### src/rtl/interrupt_controller_pkg.sv
// interrupt_controller_pkg: constants shared with the CPU interrupt vector logic
package interrupt_controller_pkg;
  localparam int N_INTS = 256;
  localparam int INT_ID_W = 8;
  typedef logic [INT_ID_W-1:0] int_id_t;
endpackage

### src/rtl/interrupt_controller_if.sv
// interrupt_controller_if: request lines, enable and registered result bundle
interface interrupt_controller_if
  import interrupt_controller_pkg::*;
#(
  parameter int N_INTS = interrupt_controller_pkg::N_INTS,
  parameter int ID_W = INT_ID_W
);
  logic [N_INTS-1:0] ints;
  logic enable;
  logic available;
  logic [ID_W-1:0] dev_id;
  modport master (output ints, output enable, input available, input dev_id);
  modport slave (input ints, input enable, output available, output dev_id);
endinterface

### src/rtl/ic_prio_enc.sv
// ic_prio_enc: log-depth MSB priority encoder; upper half wins when it has any bit set
module ic_prio_enc #(
  parameter int W = 256
) (
  input  logic [W-1:0]         i_in,
  output logic                 o_any,
  output logic [$clog2(W)-1:0] o_idx
);
  if (W == 2) begin : g_leaf2
    assign o_any = |i_in;
    assign o_idx = i_in[1];
  end else if (W == 4) begin : g_leaf4
    assign o_any = |i_in;
    assign o_idx = i_in[3] ? 2'd3 : i_in[2] ? 2'd2 : i_in[1] ? 2'd1 : 2'd0;
  end else begin : g_tree
    localparam int H = W / 2;
    logic                 w_lo_any, w_hi_any;
    logic [$clog2(H)-1:0] w_lo_idx, w_hi_idx;
    ic_prio_enc #(.W(H)) u_lo (.i_in(i_in[H-1:0]), .o_any(w_lo_any), .o_idx(w_lo_idx));
    ic_prio_enc #(.W(H)) u_hi (.i_in(i_in[W-1:H]), .o_any(w_hi_any), .o_idx(w_hi_idx));
    assign o_any = w_lo_any | w_hi_any;
    assign o_idx = w_hi_any ? {1'b1, w_hi_idx} : {1'b0, w_lo_idx};
  end
endmodule

### src/rtl/interrupt_controller.sv
// interrupt_controller: fixed-priority (highest index wins) encoder with enable-gated output register
module interrupt_controller
  import interrupt_controller_pkg::*;
#(
  parameter int N_INTS = interrupt_controller_pkg::N_INTS,
  parameter int ID_W = INT_ID_W
) (
  input logic clk,
  input logic rst,
  interrupt_controller_if.slave bus
);
  logic            w_any;
  logic [ID_W-1:0] w_idx;
  logic            r_available = 1'b0;
  logic [ID_W-1:0] r_dev_id = '0;
  ic_prio_enc #(.W(N_INTS)) u_enc (.i_in(bus.ints), .o_any(w_any), .o_idx(w_idx));
  // enable low freezes the last captured result; reset overrides enable
  always_ff @(posedge clk) begin
    if (rst) begin
      r_available <= 1'b0;
      r_dev_id <= '0;
    end else if (bus.enable) begin
      r_available <= w_any;
      r_dev_id <= w_idx;
    end
  end
  assign bus.available = r_available;
  assign bus.dev_id = r_dev_id;
endmodule

### src/flat_wrapper.sv
// flat-port wrapper written by rule: the top's interface ports become plain ports
module interrupt_controller_flat import interrupt_controller_pkg::*;
#(
  parameter int N_INTS = interrupt_controller_pkg::N_INTS,
  parameter int ID_W = INT_ID_W
)
  (clk, rst, bus_ints, bus_enable, bus_available, bus_dev_id);
  interrupt_controller_if #(.N_INTS(N_INTS), .ID_W(ID_W)) bus_i ();
  input logic clk;
  input logic rst;
  input wire logic [$bits(bus_i.ints)-1:0] bus_ints;
  input wire logic [$bits(bus_i.enable)-1:0] bus_enable;
  output wire logic [$bits(bus_i.available)-1:0] bus_available;
  output wire logic [$bits(bus_i.dev_id)-1:0] bus_dev_id;
  assign bus_i.ints = bus_ints;
  assign bus_i.enable = bus_enable;
  assign bus_available = bus_i.available;
  assign bus_dev_id = bus_i.dev_id;
  interrupt_controller #(.N_INTS(N_INTS), .ID_W(ID_W)) u_core (.clk(clk), .rst(rst), .bus(bus_i));
endmodule
### config.mk
export PLATFORM = asap7
export DESIGN_NAME = interrupt_controller_flat
export DESIGN_NICKNAME = d
export VERILOG_FILES = /design/src/rtl/interrupt_controller_pkg.sv /design/src/rtl/interrupt_controller_if.sv /design/src/rtl/ic_prio_enc.sv /design/src/rtl/interrupt_controller.sv /design/src/flat_wrapper.sv
export SDC_FILE = /design/constraint.sdc
export NUM_CORES = 1
export LEC_CHECK = 0
export ABC_AREA = 1
export ABC_CLOCK_PERIOD_IN_PS = 255
export BUFFER_PORTS_ARGS = -buffer_cell BUFx2_ASAP7_75t_R
export CAP_MARGIN = 25
export CORE_MARGIN = 1
export CORE_UTILIZATION = 48
export CORNER = BC
export CTS_BUF_LIST = BUFx2_ASAP7_75t_R BUFx4_ASAP7_75t_R BUFx8_ASAP7_75t_R
export DETAILED_ROUTE_END_ITERATION = 8
export GPL_TIMING_DRIVEN = 0
export PLACE_DENSITY = 0.84
export SYNTH_ARGS = -nofsm -noshare
export SYNTH_HDL_FRONTEND = slang
export SYNTH_SLANG_ARGS = --single-unit
### constraint.sdc
# times in ps, capacitances in fF
create_clock -name clk -period 255 [get_ports clk]
set_input_delay 38.25 -clock clk [delete_from_list [all_inputs] [get_ports clk]]
set_output_delay 38.25 -clock clk [all_outputs]
set_load 5 [all_outputs]
==> out/metrics.cfg <==
[power_and_ir_drop]
power_frac_comb_pct=72.6
p_switching_mw=0.175
ir_drop_uv=1350
swShare_pct=43.3
p_int_mw=0.230
p_leak_nw=46.1
power_density_nw_per_um2=4800
pwr-share-seq_pct=14.6
pwr-share-clk_pct=12.8

[job]
cap_violations=0

[cts]
ctsLongestPathBuffers=2
holdBufCountCts=0
cts.sinks=9
htreeDepth=1
clock_latency_ps=35
ctsResizeCount=0
cts_tree=done
cts_buffers=3
path_clk_slew_ps=10
cts_setup_buffers=0
ctsRootBufferMaster=BUFx4

[timing]
slew_violations=0
postLayoutSetupSlackWorst_ps=49.4
fin_skew_ps=0
max_freq_mhz=4860
fin_crit_sh_pct=80.6
setup_viol=0
rsz0062_at_grt=false
tns_ps=0
timing.slew.headroom_pct=87.6
worstMarginPinSlew_ps=39.7
fin_hold_ws_ps=16.4
hold_violations=0
min_period_ps=206

[floorplan]
die_h_um=13.4
ioPinCount=268
die_w_um=13.4
die-area_um2=179
rows=41
start_util_pct=49.5
core_um2=126

[synth]
synth_top_area_cell=NOR2x1
syn_area_per_cell_um2=0.0923
ys_warn_count=1
synth_top_area_share_pct=21.1
yosysUniqueCellTypes=21
ys_seq_area_share_pct=4.22
netlist_instances=673
ys_top_cells_by_area=NOR2x1 (21%), AOI21x1 (12%), NAND2x1 (11%)
syn_area_um2=62.1
syn_nets=932
synth_seq_cells=9

[routing]
postRouteAntennaNets=0
drc=0
drt_iter0_markers=55
num_vias=6250
post_drt_via_cell_ratio=6.10
drt-pass1-iter-count=2
routed_wl_um=1550
wl_per_cell_um=1.52

[placement]
dp_hpwl_um=1500
io_buffers=266
gp_congestion=0.572
pre_cts_ws_ps=6.53

[finish]
n_antenna_cell=0
mostFrequentLayoutCell=BUFx2
area_growth_pct=35.7
mostFrequentLayoutCells=BUFx2 (269), NOR2x1 (150), INVx1 (143)
drive_above_1_share_pct=38.0
nets=1203
fillers=804

[worst_setup_path]
cp-start-kind=primary input
crit_arrival_ps=239
criticalPathCategory=primary input to flip-flop
cp.required_ps=288
crit_path_end_kind=flip-flop
cp_max_fo=8
crit_chain=BUFx2 -> NOR2x2 -> NAND2x2 -> NOR2x2 -> NAND2x2 -> NOR2x2 -> NAND2x2 -> NOR2x2 -> NAND2x2 -> AOI21x1 -> NOR2x1 -> AOI21x1
slowest_delay_ps=27
ff2ff_path_depth=2
cp_slowest_cell=NOR2x2

[grt]
grt_util_all_layers_pct=10.5
grt_max_degree=11
grt_pass1_vias=6342
grt_pass1_wl_um=2540
grt_overflow=0

[outcome]
status=finished, final reports clean

[min_path]
hp-class=primary input to flip-flop
hold_depth=2

-- per-layer routing --
metal	global-route usage [%]	share of wire [%]	wire, µm
M2	22.0	35	546
M5	6.22	10	161
M7	0	0	0
M6	0	0	0
M3	19.7	42	657
M4	3.86	12	187
-- through the flow --
stage / std cells / area, µm² / utilization [%] / power, mW
3_3_place_gp: 1021 / 83.9 / 66.9 / 0.352
3_5_place_dp: 1021 / 83.9 / 66.9 / 0.355
6_report: 1025 / 84.3 / 67.2 / 0.405
2_1_floorplan: 673 / 62.1 / - / 0.214
4_1_cts: 1025 / 84.3 / 67.2 / 0.407
5_1_grt: 1025 / 84.3 / 67.2 / 0.421
-- power groups by stage --
stage / logic, mW / clock network, mW / registers, mW
final: 0.294 / 0.0520 / 0.0591
after global placement: 0.292 / 0 / 0.0603
after CTS: 0.295 / 0.0521 / 0.0591
after detailed placement: 0.295 / 0 / 0.0603
after floorplan: 0.154 / 0 / 0.0600
after global routing: 0.309 / 0.0535 / 0.0593
-- critical path: cells and delay by family --
family                 cells  cell delay [ps]
buffers and inverters      1               14
and+or+nand+nor            9              161
AOI/OAI and AO/OA          2               18
-- cells by family after synthesis --
family,synth area share [%]
AO/OA/AOI/OAI,42.7
buffers and inverters,10.5
flip-flops,4.22
AND/OR/NAND/NOR,42.6
-- synth_stat cells --
master	count
AND2x2	7
NAND2x1	79
AND3x1	1
NOR2x2	15
AO21x1	59
INVx1	143
AOI221x1	3
AOI21x1	65
NOR2x1	150
OA211x2	8
INVx2	2
DFFHQNx1	9
NAND3x1	10
AOI211x1	6
OR5x1	2
NAND2x2	11
OR3x1	1
BUFx2	2
OA21x2	43
OAI21x1	51
AO221x1	6
-- worst paths after layout --
kind / startpoint / to / slack [ps]
max: bus_ints[255] / u_core.bus.dev_id[0] / 49
min: bus_enable / u_core.bus.dev_id[7] / 16
max reg2reg: u_core.bus.dev_id[2] / u_core.bus.dev_id[2] / 180
min reg2reg: u_core.bus.dev_id[5] / u_core.bus.dev_id[5] / 42
-- sequential cells by signal (all words and copies together), names as in the netlist --
signal / cells
u_core.bus.available: 1
u_core.bus.dev_id: 8
-- final cells by class --
type | count | area, µm² | area share [%]
clock buffer | 4 | 0.379 | 0.450
sequential | 9 | 2.62 | 3.11
multi-input combinational | 517 | 53.0 | 62.9
inverter | 145 | 6.37 | 7.56
tap | 82 | 2.39 | 2.84
buffer | 2 | 0.146 | 0.173
timing repair buffer | 266 | 19.4 | 23.0
Power figures use the tool's default switching activity.
